$ cat config.mk
export PLATFORM = asap7
export DESIGN_NAME = pio_blink_master
export DESIGN_NICKNAME = d
export VERILOG_FILES = /design/src/rtl/pio_blink_pkg.sv /design/src/rtl/pio_blink_timer.sv /design/src/rtl/pio_blink_master.sv
export SDC_FILE = /design/constraint.sdc
export NUM_CORES = 1
export LEC_CHECK = 0
export BUFFER_PORTS_ARGS = -buffer_cell BUFx2_ASAP7_75t_R
export CAP_MARGIN = 10
export CORE_MARGIN = 0.75
export CORE_UTILIZATION = 47
export CORNER = BC
export DETAILED_ROUTE_END_ITERATION = 16
export GPL_TIMING_DRIVEN = 0
export MAX_ROUTING_LAYER = M5
export PLACE_DENSITY = 0.78
export SYNTH_ARGS = -nofsm -noshare
export SYNTH_HDL_FRONTEND = slang
export SYNTH_SLANG_ARGS = --single-unit
export TNS_END_PERCENT = 10
$ cat constraint.sdc
# times in ps, capacitances in fF
create_clock -name clk -period 235 [get_ports clk]
set_clock_uncertainty 10 [all_clocks]
set_input_delay 23.5 -clock clk [delete_from_list [all_inputs] [get_ports clk]]
set_output_delay 23.5 -clock clk [all_outputs]
set_load 1 [all_outputs]
$ cat src/rtl/pio_blink_pkg.sv
`default_nettype none
// ============================================================================
//  Module      : pio_blink_pkg
//  Description : Shared types and constants for the PIO blink master.
//                Holds the FSM state encoding, the PIO register offsets and
//                the Avalon-MM data width.
//  Revision    : 1.0  initial release
// ============================================================================
package pio_blink_pkg;

    localparam int AVM_DATA_W = 32;

    // PIO slave register map (word offsets on the Avalon address bus)
    localparam logic [2:0] PIO_DATA   = 3'd0;
    localparam logic [2:0] PIO_OUTSET = 3'd4;
    localparam logic [2:0] PIO_OUTCLR = 3'd5;

    typedef enum logic [1:0] {
        IDLE  = 2'd0,
        COUNT = 2'd1,
        WRITE = 2'd2,
        READ  = 2'd3
    } state_e;

endpackage
`default_nettype wire

$ cat src/rtl/pio_blink_timer.sv
`default_nettype none
// ============================================================================
//  Module      : pio_blink_timer
//  Description : Period counter for the PIO blink master. Counts while
//                i_inc is high, returns to zero on i_clr, and flags the last
//                count of the period on o_tc.
//  Ports       : clk      - system clock
//                reset_n  - asynchronous active-low reset
//                i_clr    - synchronous clear (dominates i_inc)
//                i_inc    - advance the counter by one
//                o_tc     - counter equals PERIOD_CYCLES-1
//  Revision    : 1.0  initial release
// ============================================================================
module pio_blink_timer #(
    parameter int unsigned PERIOD_CYCLES = 50000000
) (
    input  logic clk,
    input  logic reset_n,
    input  logic i_clr,
    input  logic i_inc,
    output logic o_tc
);

    localparam int unsigned          CNT_W    = $clog2(PERIOD_CYCLES);
    localparam logic [CNT_W-1:0]     TC_VALUE = CNT_W'(PERIOD_CYCLES - 1);

    logic [CNT_W-1:0] count_q;
    logic [CNT_W-1:0] count_d;

    always_comb begin
        count_d = count_q;
        if (i_clr) begin
            count_d = '0;
        end else if (i_inc) begin
            count_d = count_q + CNT_W'(1);
        end
    end

    always_ff @(posedge clk or negedge reset_n) begin
        if (!reset_n) begin
            count_q <= '0;
        end else begin
            count_q <= count_d;
        end
    end

    assign o_tc = (count_q == TC_VALUE);

endmodule
`default_nettype wire

$ cat src/rtl/pio_blink_master.sv
`default_nettype none
// ============================================================================
//  Module      : pio_blink_master
//  Description : Avalon-MM master that toggles a single-bit output PIO by
//                alternately writing its OUTSET (4) and OUTCLR (5) registers
//                every PERIOD_CYCLES clocks.
//                Optional build macro PIO_BLINK_VERIFY_READBACK_EN adds a
//                read of the PIO data register after each write; a mismatch
//                against the expected level sets the sticky err flag.
//  Ports       : clk, reset_n          - clock, async active-low reset
//                enable                - run/stop toggling (level)
//                address .. writedata  - Avalon-MM master outputs
//                readdata, waitrequest - Avalon-MM master inputs
//                busy                  - FSM not idle
//                toggle_count          - completed toggle writes (wraps)
//                err                   - sticky readback mismatch
//  Revision    : 1.0  initial release
// ============================================================================
module pio_blink_master
    import pio_blink_pkg::*;
#(
    parameter int unsigned            PERIOD_CYCLES = 50000000,
    parameter logic [AVM_DATA_W-1:0]  BIT_MASK      = 32'h1,
    parameter logic                   INIT_LEVEL    = 1'b1
) (
    input  logic                   clk,
    input  logic                   reset_n,
    input  logic                   enable,
    output logic [2:0]             address,
    output logic                   chipselect,
    output logic                   write_n,
    output logic                   read_n,
    output logic [AVM_DATA_W-1:0]  writedata,
    input  logic [AVM_DATA_W-1:0]  readdata,
    input  logic                   waitrequest,
    output logic                   busy,
    output logic [15:0]            toggle_count,
    output logic                   err
);

    state_e                  state_q,        state_d;
    logic                    shadow_q,       shadow_d;
    logic [15:0]             toggle_count_q, toggle_count_d;
    logic                    err_q,          err_d;
    logic                    busy_q,         busy_d;
    logic [2:0]              address_q,      address_d;
    logic                    chipselect_q,   chipselect_d;
    logic                    write_n_q,      write_n_d;
    logic                    read_n_q,       read_n_d;
    logic [AVM_DATA_W-1:0]   writedata_q,    writedata_d;

    logic w_tc;
    logic w_timer_clr;
    logic w_timer_inc;
    logic w_unused;

    // The period counter only runs in COUNT; every other state holds it at
    // zero so each COUNT entry starts a fresh full period.
    assign w_timer_inc = (state_q == COUNT);
    assign w_timer_clr = (state_q != COUNT) || w_tc;

    pio_blink_timer #(
        .PERIOD_CYCLES (PERIOD_CYCLES)
    ) u_timer (
        .clk     (clk),
        .reset_n (reset_n),
        .i_clr   (w_timer_clr),
        .i_inc   (w_timer_inc),
        .o_tc    (w_tc)
    );

    always_comb begin
        state_d        = state_q;
        shadow_d       = shadow_q;
        toggle_count_d = toggle_count_q;
        err_d          = err_q;

        case (state_q)
            IDLE: begin
                if (enable) begin
                    state_d = COUNT;
                end
            end
            COUNT: begin
                if (!enable) begin
                    state_d = IDLE;
                end else if (w_tc) begin
                    state_d = WRITE;
                end
            end
            WRITE: begin
                if (!waitrequest) begin
                    shadow_d       = ~shadow_q;
                    toggle_count_d = toggle_count_q + 16'd1;
`ifdef PIO_BLINK_VERIFY_READBACK_EN
                    state_d        = READ;
`else
                    state_d        = COUNT;
`endif
                end
            end
`ifdef PIO_BLINK_VERIFY_READBACK_EN
            READ: begin
                // shadow_q already holds the level the write should produce
                if (!waitrequest) begin
                    if (readdata[0] != shadow_q) begin
                        err_d = 1'b1;
                    end
                    state_d = COUNT;
                end
            end
`endif
            default: begin
                state_d = IDLE;
            end
        endcase

        // Bus outputs are decoded from the next state so the registered
        // outputs line up with the state they belong to; while waitrequest
        // stalls, state and shadow are unchanged so the bus holds steady.
        address_d    = PIO_DATA;
        chipselect_d = 1'b0;
        write_n_d    = 1'b1;
        read_n_d     = 1'b1;
        writedata_d  = '0;
        case (state_d)
            WRITE: begin
                chipselect_d = 1'b1;
                write_n_d    = 1'b0;
                writedata_d  = BIT_MASK;
                address_d    = shadow_d ? PIO_OUTCLR : PIO_OUTSET;
            end
            READ: begin
                chipselect_d = 1'b1;
                read_n_d     = 1'b0;
                address_d    = PIO_DATA;
            end
            default: begin
            end
        endcase

        busy_d = (state_d != IDLE);
    end

    always_ff @(posedge clk or negedge reset_n) begin
        if (!reset_n) begin
            state_q        <= IDLE;
            shadow_q       <= INIT_LEVEL;
            toggle_count_q <= 16'd0;
            err_q          <= 1'b0;
            busy_q         <= 1'b0;
            address_q      <= 3'd0;
            chipselect_q   <= 1'b0;
            write_n_q      <= 1'b1;
            read_n_q       <= 1'b1;
            writedata_q    <= '0;
        end else begin
            state_q        <= state_d;
            shadow_q       <= shadow_d;
            toggle_count_q <= toggle_count_d;
            err_q          <= err_d;
            busy_q         <= busy_d;
            address_q      <= address_d;
            chipselect_q   <= chipselect_d;
            write_n_q      <= write_n_d;
            read_n_q       <= read_n_d;
            writedata_q    <= writedata_d;
        end
    end

    assign address      = address_q;
    assign chipselect   = chipselect_q;
    assign write_n      = write_n_q;
    assign writedata    = writedata_q;
    assign busy         = busy_q;
    assign toggle_count = toggle_count_q;

`ifdef PIO_BLINK_VERIFY_READBACK_EN
    assign read_n   = read_n_q;
    assign err      = err_q;
    // Only bit 0 of the PIO data register carries the output level
    assign w_unused = ^readdata[AVM_DATA_W-1:1];
`else
    assign read_n   = 1'b1;
    assign err      = 1'b0;
    assign w_unused = ^{readdata, read_n_q, err_q};
`endif

endmodule
`default_nettype wire

==> impl_metrics.yaml, run 1 <==
run_status:
  outcome: "finished with violations"
  violations: "negative hold slack"
clock_tree:
  cts_max_path_buffers: 2
  clk_pin_slew_worst_paths_ps: 29
  htreeDepth: 2
  cts.sinks: 48
  cts_tree: "built"
  cts_buffers: 5
  insertion_delay_ps: 40
  clock-root-buffer: "BUFx2"
finish:
  num-nets-final: 417
  multi_input_area_um2: 14.0
  areaGrowthSynthToFinish_pct: 25.2
  fillers: 416
  layout_common_cells: "BUFx2 (70), TIEHIx1 (49), DFFASRHQNx1 (48)"
  regArea_um2: 18.2
  post-route-util_pct: 60.5
  num_antenna_cells: 0
  drive_gt1_share_pct: 38.1
  mostFrequentLayoutCell: "BUFx2"
  stdcell_area_um2: 46.3
logic_synthesis:
  ys_seq_elements: 48
  ys_seq_area_share_pct: 49.2
  synth.avg_cell_area_um2: 0.146
  synth_cells: 253
  yosys.cell_types.count: 29
  syn_area_um2: 37.0
  synth_warnings: 1
setup_path:
  critical_path_class: "register to register"
  worst-r2r-setup-slack_ps: 3
  cpPeakStageDelay_ps: 48
  cp.required_ps: 254
  cpMostUsedCell: "OR5x1"
  critPathMaxFanout: 5
  r2r_start: "u_timer.count_q[4]$_DFF_PN0_"
  worstPathCellList: "OR5x1, OR5x1, OR4x1, XOR2x2, AND2x4"
  crit_buf_inv: 0
  startpoint_type: "register"
  cp-end-kind: "register"
  critPathTopFamily: "simple AND/OR/NAND/NOR gates"
  critPathSlowestCell: "DFFASRHQNx1"
  timing.rr.end: "u_timer.count_q[21]$_DFF_PN0_"
  rr_worst_depth: 5
  crit_arrival_ps: 251
timing:
  tightest_slew_ps: 161
  setup_ws_ps: 3.36
  post-route-period-util_pct: 98.6
  tns_ps: 0
  maxSlewHeadroom_pct: 49.6
  hold_slack_ps: -0.115
  drv_slew: 0
  fmax_ghz: 4.32
  hold_viol: 1
  period_needed_ps: 232
  finalSetupViolCount: 0
  rsz0062_at_grt: "yes"
global_route:
  grt_max_degree: 49
  grt_overflow_total: 0
  grt_usage_pct: 8.85
  grt_pass1_wl_um: 976
  grt_pass1_vias: 2248
die:
  coreArea_um2: 76.5
  ioPinCount: 92
  rows: 32
  die_h_um: 10.4
  initial_core_util_pct: 48.3
  die_w_um: 10.4
  die_area_um2: 108
power:
  p_total_mw: 0.441
  power_leakage_nw: 23.6
  p_per_area_nw_per_um2: 9530
  ir_worst_vdd_v: 0.00331
route:
  drt-vias-per-instance: 5.39
  drt_wl_total_um: 597
  detail_route.wl_per_cell_um: 1.34
  wl_m4_um: 50
  post-route-drc-count: 0
  routed.top_layer: "M5"
  dr.pass1.iters: 3
  vias: 2398
  initialDrtViolationCount: 39
  m3_length_um: 307
  drt-m2-wl_um: 219
  ant_nets: 0
placed_design:
  place_congestion: 0.581
  place_hpwl_um: 430
  pre_cts_ws_ps: -9.53
  place_area_um2: 44.2
  portBuffers: 25
worst_hold_path:
  min_path_type: "primary input to async pin"
flow_run:
  maxCapViolations: 0
[sequential cells by signal, summed over array words and instances, names as in the netlist]
| name | flops |
|---|---|
| write_n | 1 |
| shadow_q | 1 |
| state_q | 1 |
| u_timer.count_q | 26 |
| busy | 1 |
| toggle_count | 16 |
| address | 2 |
[metal layers]
| layer | vias to the layer above | track usage (%) |
|---|---|---|
| M1 | 957 | - |
| M2 | 1269 | 14.5 |
| M3 | 136 | 14.4 |
| M4 | 36 | 2.20 |
| M5 | 0 | 1.90 |
| M6 | 0 | - |
| M7 | - | - |
[layout make-up]
class,count,area share [%]
Sequential cell,48,39.3
Multi-Input combinational cell,131,30.3
Tie cell,82,7.74
Buffer,41,7.33
Timing Repair Buffer,41,6.86
Tap cell,64,4.03
Inverter,31,2.93
Clock buffer,7,1.54
[logic make-up after synthesis]
kind of cell | Yosys count | synth area share (%)
flip-flops | 48 | 49.2
AND/OR/NAND/NOR | 100 | 26.3
other | 2 | 0.236
XOR/XNOR | 18 | 7.84
AO/OA/AOI/OAI | 13 | 3.74
buffers and inverters | 72 | 12.7
[timing repair]
action,in CTS,in global routing
setup endpoints to repair,17,6
hold buffers,2,0
pin swaps,2,10
gates resized for setup,0,2
cloned,0,1
endpoints found under the hold margin,3,0
setup buffers,6,7
[how the worst max path moves through the flow]
| stage | from | end | slack [ps] | cells past startpoint |
|---|---|---|---|---|
| finish | u_timer.count_q[4]$_DFF_PN0_ | u_timer.count_q[21]$_DFF_PN0_ | 3 | 5 |
| global route | u_timer.count_q[4]$_DFF_PN0_ | u_timer.count_q[21]$_DFF_PN0_ | -2 | 5 |
| CTS | u_timer.count_q[3]$_DFF_PN0_ | u_timer.count_q[21]$_DFF_PN0_ | -3 | 5 |
| detailed placement | u_timer.count_q[0]$_DFF_PN0_ | u_timer.count_q[21]$_DFF_PN0_ | -10 | 5 |
| global placement | u_timer.count_q[0]$_DFF_PN0_ | u_timer.count_q[21]$_DFF_PN0_ | -8 | 5 |
| floorplan | u_timer.count_q[1]$_DFF_PN0_ | u_timer.count_q[21]$_DFF_PN0_ | 1 | 5 |
[worst register-to-register path, stage delays in order (launching register included)]
cell and delay (ps):
DFFASRHQNx1 48, OR5x1 45, OR5x1 42, OR4x1 35, XOR2x2 28, AND2x4 13
[cell usage after synthesis]
library cell / number / area share, %
OR3x2: 1 / 0.28
XNOR2x2: 15 / 6.5
TIELOx1: 1 / 0.12
DFFASRHQNx1: 48 / 49
NOR2x1: 2 / 0.47
AND5x1: 1 / 0.32
XOR2x2: 2 / 0.87
NOR3x1: 1 / 0.43
AND3x2: 14 / 3.9
AND2x2: 6 / 1.4
OR5x1: 7 / 2.2
NAND2x1: 16 / 3.8
OA211x2: 1 / 0.32
TIEHIx1: 1 / 0.12
BUFx3: 1 / 0.24
AO21x1: 4 / 0.95
BUFx2: 37 / 7.3
AND4x1: 1 / 0.28
BUFx6f: 2 / 0.79
OR3x1: 20 / 4.7
INVx1: 31 / 3.7
OAI21x1: 7 / 2.2
BUFx12f: 1 / 0.71
OA21x2: 1 / 0.28
OR2x2: 10 / 2.4
AND2x4: 5 / 2.0
AND3x1: 6 / 1.4
XNOR2x1: 1 / 0.47
OR4x1: 10 / 2.8
[per-stage QoR]
| stage | hold slack, ps | std cells |
|---|---|---|
| 3_5_place_dp | 32.3 | 422 |
| 6_report | -0.115 | 445 |
| 4_1_cts | 4.08 | 437 |
| 5_1_grt | 3.64 | 445 |
| 2_1_floorplan | -12.3 | 333 |
| 3_3_place_gp | 32.0 | 422 |
[where the power goes]
part | internal, mW | switching (mW) | total [mW]
Combinational | 0.0335 | 0.0366 | 0.0701
Sequential | 0.205 | 0.00657 | 0.212
Clock | 0.0673 | 0.0918 | 0.159
No activity file was read; power rests on OpenSTA's default activity.
==> inputs of run 2 (changes only) <==
CELL_PAD_IN_SITES_DETAIL_PLACEMENT = 2   (was unset)
CELL_PAD_IN_SITES_GLOBAL_PLACEMENT = 2   (was unset)
CORE_UTILIZATION = 30   (was 47)
PLACE_DENSITY = unset   (was 0.78)
PLACE_DENSITY_LB_ADDON = 0.1   (was unset)
==> run 2 against run 1 <==
Effect of this change: the run still ends with negative hold slack unresolved; power grew 3.8%; final cell count grew 2.7%; clock-buffer cell count grew 1; hold slack lost 3.2 ps; sequential cell count is the same; critical path type unchanged; design area grew 0.38%; highest routed layer unchanged; sequential power is essentially flat; via count grew 1.3%; die area grew 48%.
==> impl_metrics.yaml, run 2 (synthesized netlist as in run 1, its figures left out) <==
clock_tree:
  clock-root-buffer: "BUFx4"
  htreeDepth: 2
  clk_pin_slew_worst_paths_ps: 19
  cts_max_path_buffers: 2
  cts_buffers: 5
  cts.sinks: 48
  cts_tree: "built"
  insertion_delay_ps: 44
finish:
  fillers: 777
  layout_common_cells: "BUFx2 (65), TIEHIx1 (49), DFFASRHQNx1 (48)"
  num-nets-final: 412
  areaGrowthSynthToFinish_pct: 25.7
  regMostFlops: "u_timer.count_q"
  stdcell_area_um2: 46.5
  largest_register_ffs: 26
  num_antenna_cells: 0
  mostFrequentLayoutCell: "BUFx2"
  drive_gt1_share_pct: 37.4
timing:
  period_needed_ps: 230
  tightest_slew_ps: 175
  fmax_ghz: 4.34
  rsz0062_at_grt: "yes"
  post-route-period-util_pct: 98.0
  tns_ps: 0
  maxSlewHeadroom_pct: 45.2
  drv_slew: 0
  finalSetupViolCount: 0
  hold_viol: 2
  hold_slack_ps: -3.28
route:
  post-route-drc-count: 0
  ant_nets: 0
  drt-vias-per-instance: 5.32
  vias: 2429
  m3_length_um: 343
  initialDrtViolationCount: 61
  drt_wl_total_um: 679
  drt-m2-wl_um: 279
  dr.pass1.iters: 3
  wl_m4_um: 34
  detail_route.wl_per_cell_um: 1.49
setup_path:
  cpMostUsedCell: "OR5x1"
  startpoint_type: "register"
  rr_worst_depth: 5
  worst-r2r-setup-slack_ps: 5
  critPathSlowestCell: "DFFASRHQNx1"
  worstPathCellList: "OR5x1, OR5x1, OR4x1, XOR2x2, AND2x4"
  cpPeakStageDelay_ps: 45
  crit_arrival_ps: 251
  critical_path_class: "register to register"
  cp-end-kind: "register"
  crit_start: "u_timer.count_q[3]$_DFF_PN0_"
  cp.required_ps: 255
  timing.rr.end: "u_timer.count_q[21]$_DFF_PN0_"
  r2r_start: "u_timer.count_q[3]$_DFF_PN0_"
  critPathMaxFanout: 4
power:
  p_per_area_nw_per_um2: 9850
  power_leakage_nw: 23.1
  ir_worst_vdd_v: 0.00449
global_route:
  grt_pass1_wl_um: 1160
  grt_max_degree: 49
  grt_usage_pct: 7.12
  grt_overflow_total: 0
  grt_pass1_vias: 2510
placed_design:
  place_congestion: 0.553
  place_hpwl_um: 507
  portBuffers: 25
  place_area_um2: 44.6
flow_run:
  maxCapViolations: 0
die:
  die_h_um: 12.6
  initial_core_util_pct: 30.9
  rows: 40
  die_area_um2: 159
  coreArea_um2: 120
  ioPinCount: 92
  die_w_um: 12.6
run_status:
  violations: "negative hold slack"
  outcome: "finished with violations"
worst_hold_path:
  min_path_type: "primary input to async pin"
## run 2: final cells by class
class | instances | area [um2] | area share (%)
clock buffer | 8 | 0.831 | 1.79
timing repair buffer | 36 | 2.77 | 5.96
sequential | 48 | 18.2 | 39.1
tie | 82 | 3.59 | 7.71
tap | 80 | 2.33 | 5.02
inverter | 31 | 1.36 | 2.92
multi-input combinational | 131 | 14.0 | 30.2
buffer | 41 | 3.40 | 7.31
## run 2: report_power, final
group	leakage (nW)	switching, mW	internal [mW]
clock network	0.620	0.0946	0.0812
logic	17.3	0.0368	0.0332
registers	5.18	0.00650	0.206
## run 2: timing repair
action                                  in CTS  in global routing
hold buffers                                 1                  0
pin swaps                                    2                  8
endpoints found under the setup margin      23                 11
setup buffers                                6                  4
gates resized for setup                      1                  1
endpoints found under the hold margin        2                  0
## run 2: worst max-delay path by stage
stage / endpoint / slack [ps] / depth (start not counted)
finish: u_timer.count_q[21]$_DFF_PN0_ / 5 / 5
global route: u_timer.count_q[21]$_DFF_PN0_ / -3 / 5
CTS: u_timer.count_q[21]$_DFF_PN0_ / -2 / 5
detailed placement: u_timer.count_q[21]$_DFF_PN0_ / -13 / 5
global placement: u_timer.count_q[21]$_DFF_PN0_ / -12 / 5
floorplan: u_timer.count_q[21]$_DFF_PN0_ / 1 / 5
## run 2: critical path: cells and delay by family, from the launching register on
kind / cells / cell delay (ps)
simple gates: 4 / 132
flops: 1 / 45
xor+xnor: 1 / 28
## run 2: per-stage QoR
stage          power (mW)  setup WS (ps)  util [%]  hold slack (ps)  cells
6_report            0.458           4.73      38.9            -3.28    457
5_1_grt             0.480          -2.59      38.9             2.29    457
4_1_cts             0.465          -2.10      38.6             1.77    453
3_5_place_dp        0.285          -12.9      37.3             32.7    438
3_3_place_gp        0.285          -12.2      37.3             32.1    438
2_1_floorplan       0.268          0.985         -            -12.3    333
## run 2: routing by layer
metal | global-route usage, % | share of wire (%)
M7 | - | 0
M6 | - | 0
M5 | 1.58 | 3.1
M4 | 1.68 | 5.0
M3 | 11.6 | 51
M2 | 11.7 | 41
==> inputs of run 3 (changes only) <==
CORE_UTILIZATION = 31   (was 30)
PLACE_DENSITY = 0.76   (was unset)
PLACE_DENSITY_LB_ADDON = unset   (was 0.1)
SYNTH_HIERARCHICAL = 1   (was unset)
SYNTH_MINIMUM_KEEP_SIZE = 0   (was unset)
==> run 3 against run 2 <==
Effect of this change: the flow finishes with violations (negative hold slack, negative setup slack); maximum frequency decreased by 19%; sequential cell count unchanged; clock-buffer cell count decreased by 2; sequential power increased by 3%; global-route usage increased by 1.2 points; combinational power increased by 25%; register-to-register slack got worse by 54 ps; first-iteration DRC count decreased by 25%; area after synthesis increased by 13%.
==> impl_metrics.yaml, run 3 <==
clock_tree:
  clock-root-buffer: "BUFx4"
  insertion_delay_ps: 44
  cts_max_path_buffers: 2
  htreeDepth: 2
  clk_pin_slew_worst_paths_ps: 20
  cts_tree: "built"
  cts_buffers: 5
  cts.sinks: 48
logic_synthesis:
  ys.flop_type: "DFFASRHQNx1"
  ys_seq_elements: 48
  synthArstFlopShare_pct: 100
  yosys.cell_types.count: 28
  synth.top_cells.by_count: "DFFASRHQNx1 (48), BUFx2 (43), INVx1 (39), OR3x1 (27), OR4x1 (26)"
  yosysMostFrequentCell: "DFFASRHQNx1"
  synth_area_leaders: "DFFASRHQNx1 (44%), BUFx2 (7.5%), OR4x1 (6.4%)"
  synth.avg_cell_area_um2: 0.137
  yosys.area.top_type: "DFFASRHQNx1"
  synth_cells: 304
  ys_seq_area_share_pct: 43.6
  syn_area_um2: 41.7
  synth_warnings: 33
  synth_top_area_share_pct: 43.6
finish:
  num-nets-final: 462
  layout_common_cells: "BUFx2 (66), TIEHIx1 (49), DFFASRHQNx1 (48)"
  regMostFlops: "u_timer/count_q"
  post-route-util_pct: 39.5
  fillers: 862
  areaGrowthSynthToFinish_pct: 24.2
  num_antenna_cells: 0
  largest_register_ffs: 26
  mostFrequentLayoutCell: "BUFx2"
  drive_gt1_share_pct: 30.0
timing:
  finalSetupViolCount: 26
  fmax_ghz: 3.52
  rsz0062_at_grt: "yes"
  maxSlewHeadroom_pct: 47.2
  period_needed_ps: 284
  setup_ws_ps: -49.0
  post-route-period-util_pct: 121
  hold_viol: 1
  tightest_slew_ps: 169
  hold_slack_ps: -1.71
  drv_slew: 0
power:
  power_leakage_nw: 26.0
  ir_worst_vdd_v: 0.00282
  p_per_area_nw_per_um2: 9470
route:
  vias: 3001
  ant_nets: 0
  initialDrtViolationCount: 46
  drt-vias-per-instance: 5.88
  drt_wl_total_um: 845
  dr.pass1.iters: 3
  post-route-drc-count: 0
  detail_route.wl_per_cell_um: 1.66
placed_design:
  place_hpwl_um: 629
  portBuffers: 25
  place_congestion: 0.601
global_route:
  grt_pass1_vias: 3034
  grt_overflow_total: 0
  grt_max_degree: 49
  grt_pass1_wl_um: 1390
  grt_usage_pct: 8.28
setup_path:
  worst-r2r-setup-slack_ps: -49
  timing.rr.end: "u_timer/count_q[6]$_DFFE_PN0P_"
  rr_worst_depth: 10
  cp.required_ps: 256
  startpoint_type: "register"
  cp-end-kind: "register"
  crit_arrival_ps: 305
  r2r_start: "u_timer/count_q[21]$_DFFE_PN0P_"
  critical_path_class: "register to register"
  critPathMaxFanout: 7
die:
  ioPinCount: 92
  coreArea_um2: 131
  die_area_um2: 172
  initial_core_util_pct: 31.8
  die_w_um: 13.1
  die_h_um: 13.1
  rows: 42
run_status:
  violations: "negative hold slack, negative setup slack"
  outcome: "finished with violations"
flow_run:
  maxCapViolations: 0
worst_hold_path:
  min_path_type: "primary input to async pin"
## run 3: what timing repair did
item | in CTS | in global routing
pin swaps | 13 | 14
setup buffers | 10 | 1
endpoints found under the setup margin | 23 | 28
hold endpoints to repair | 2 | 0
gates resized for setup | 8 | 9
hold buffers | 1 | 0
## run 3: routing by layer
metal / up-vias / track usage [%] / wire length [um]
M7: - / - / 0
M1: 1145 / - / -
M5: 0 / 2.46 / 35
M3: 111 / 13.1 / 420
M4: 41 / 1.95 / 53
M6: 0 / - / 0
M2: 1704 / 13.6 / 336
## run 3: through the flow
stage                     instance area [um2]  power (mW)  worst slack, ps  cells  TNS [ps]
final                                    51.8       0.491            -49.0    510      -713
after global routing                     51.8       0.510            -57.2    510      -889
after CTS                                51.6       0.491            -48.8    510      -628
after detailed placement                 49.5       0.303            -77.5    492     -1155
after global placement                   49.5       0.302            -76.2    492     -1103
after floorplan                          45.3       0.284            -58.6    383      -645
## run 3: cell type report
type                            instances  area, um2  share of cell area, %
Timing Repair Buffer                   37       3.03                   5.85
Sequential cell                        48       18.2                   35.1
Multi-Input combinational cell        167       18.1                   34.9
Buffer                                 46       3.85                   7.43
Inverter                               39       1.78                   3.43
Clock inverter                          1     0.0875                  0.169
Tie cell                               82       3.59                   6.92
Tap cell                               84       2.45                   4.73
Clock buffer                            6      0.744                   1.44
## run 3: cell families after synthesis
logic type | share of synthesized area (%)
other | 0.314
AOI/OAI and AO/OA | 8.21
DFF | 43.6
buffers and inverters | 12.9
xor gates and xnor gates | 7.16
and+or+nand+nor | 27.8
## run 3: worst max-delay path: stages (launching register included)
cell and delay, ps:
DFFASRHQNx1 48, OR3x1 28, OR5x1 33, OR5x1 34, NOR2x1 11, OR3x1 19, NOR2x2 11, BUFx6f 15
OR4x1 30, NAND2x1 11, AND3x1 19
## run 3: worst max path at each step
| stage | startpoint | to | cells after the start |
|---|---|---|---|
| after floorplan | u_timer/count_q[21]$_DFFE_PN0P_ | u_timer/count_q[10]$_DFFE_PN0P_ | 10 |
| after global placement | u_timer/count_q[21]$_DFFE_PN0P_ | u_timer/count_q[10]$_DFFE_PN0P_ | 10 |
| after detailed placement | u_timer/count_q[21]$_DFFE_PN0P_ | u_timer/count_q[10]$_DFFE_PN0P_ | 10 |
| after CTS | u_timer/count_q[21]$_DFFE_PN0P_ | u_timer/count_q[10]$_DFFE_PN0P_ | 10 |
| after global routing | u_timer/count_q[21]$_DFFE_PN0P_ | u_timer/count_q[6]$_DFFE_PN0P_ | 10 |
| final | u_timer/count_q[21]$_DFFE_PN0P_ | u_timer/count_q[6]$_DFFE_PN0P_ | 10 |
## run 3: power by group
group | internal (mW) | total [mW] | switching [mW]
registers | 0.210 | 0.219 | 0.00915
logic | 0.0405 | 0.0876 | 0.0471
clock network | 0.0828 | 0.184 | 0.101
total | 0.333 | 0.491 | 0.158
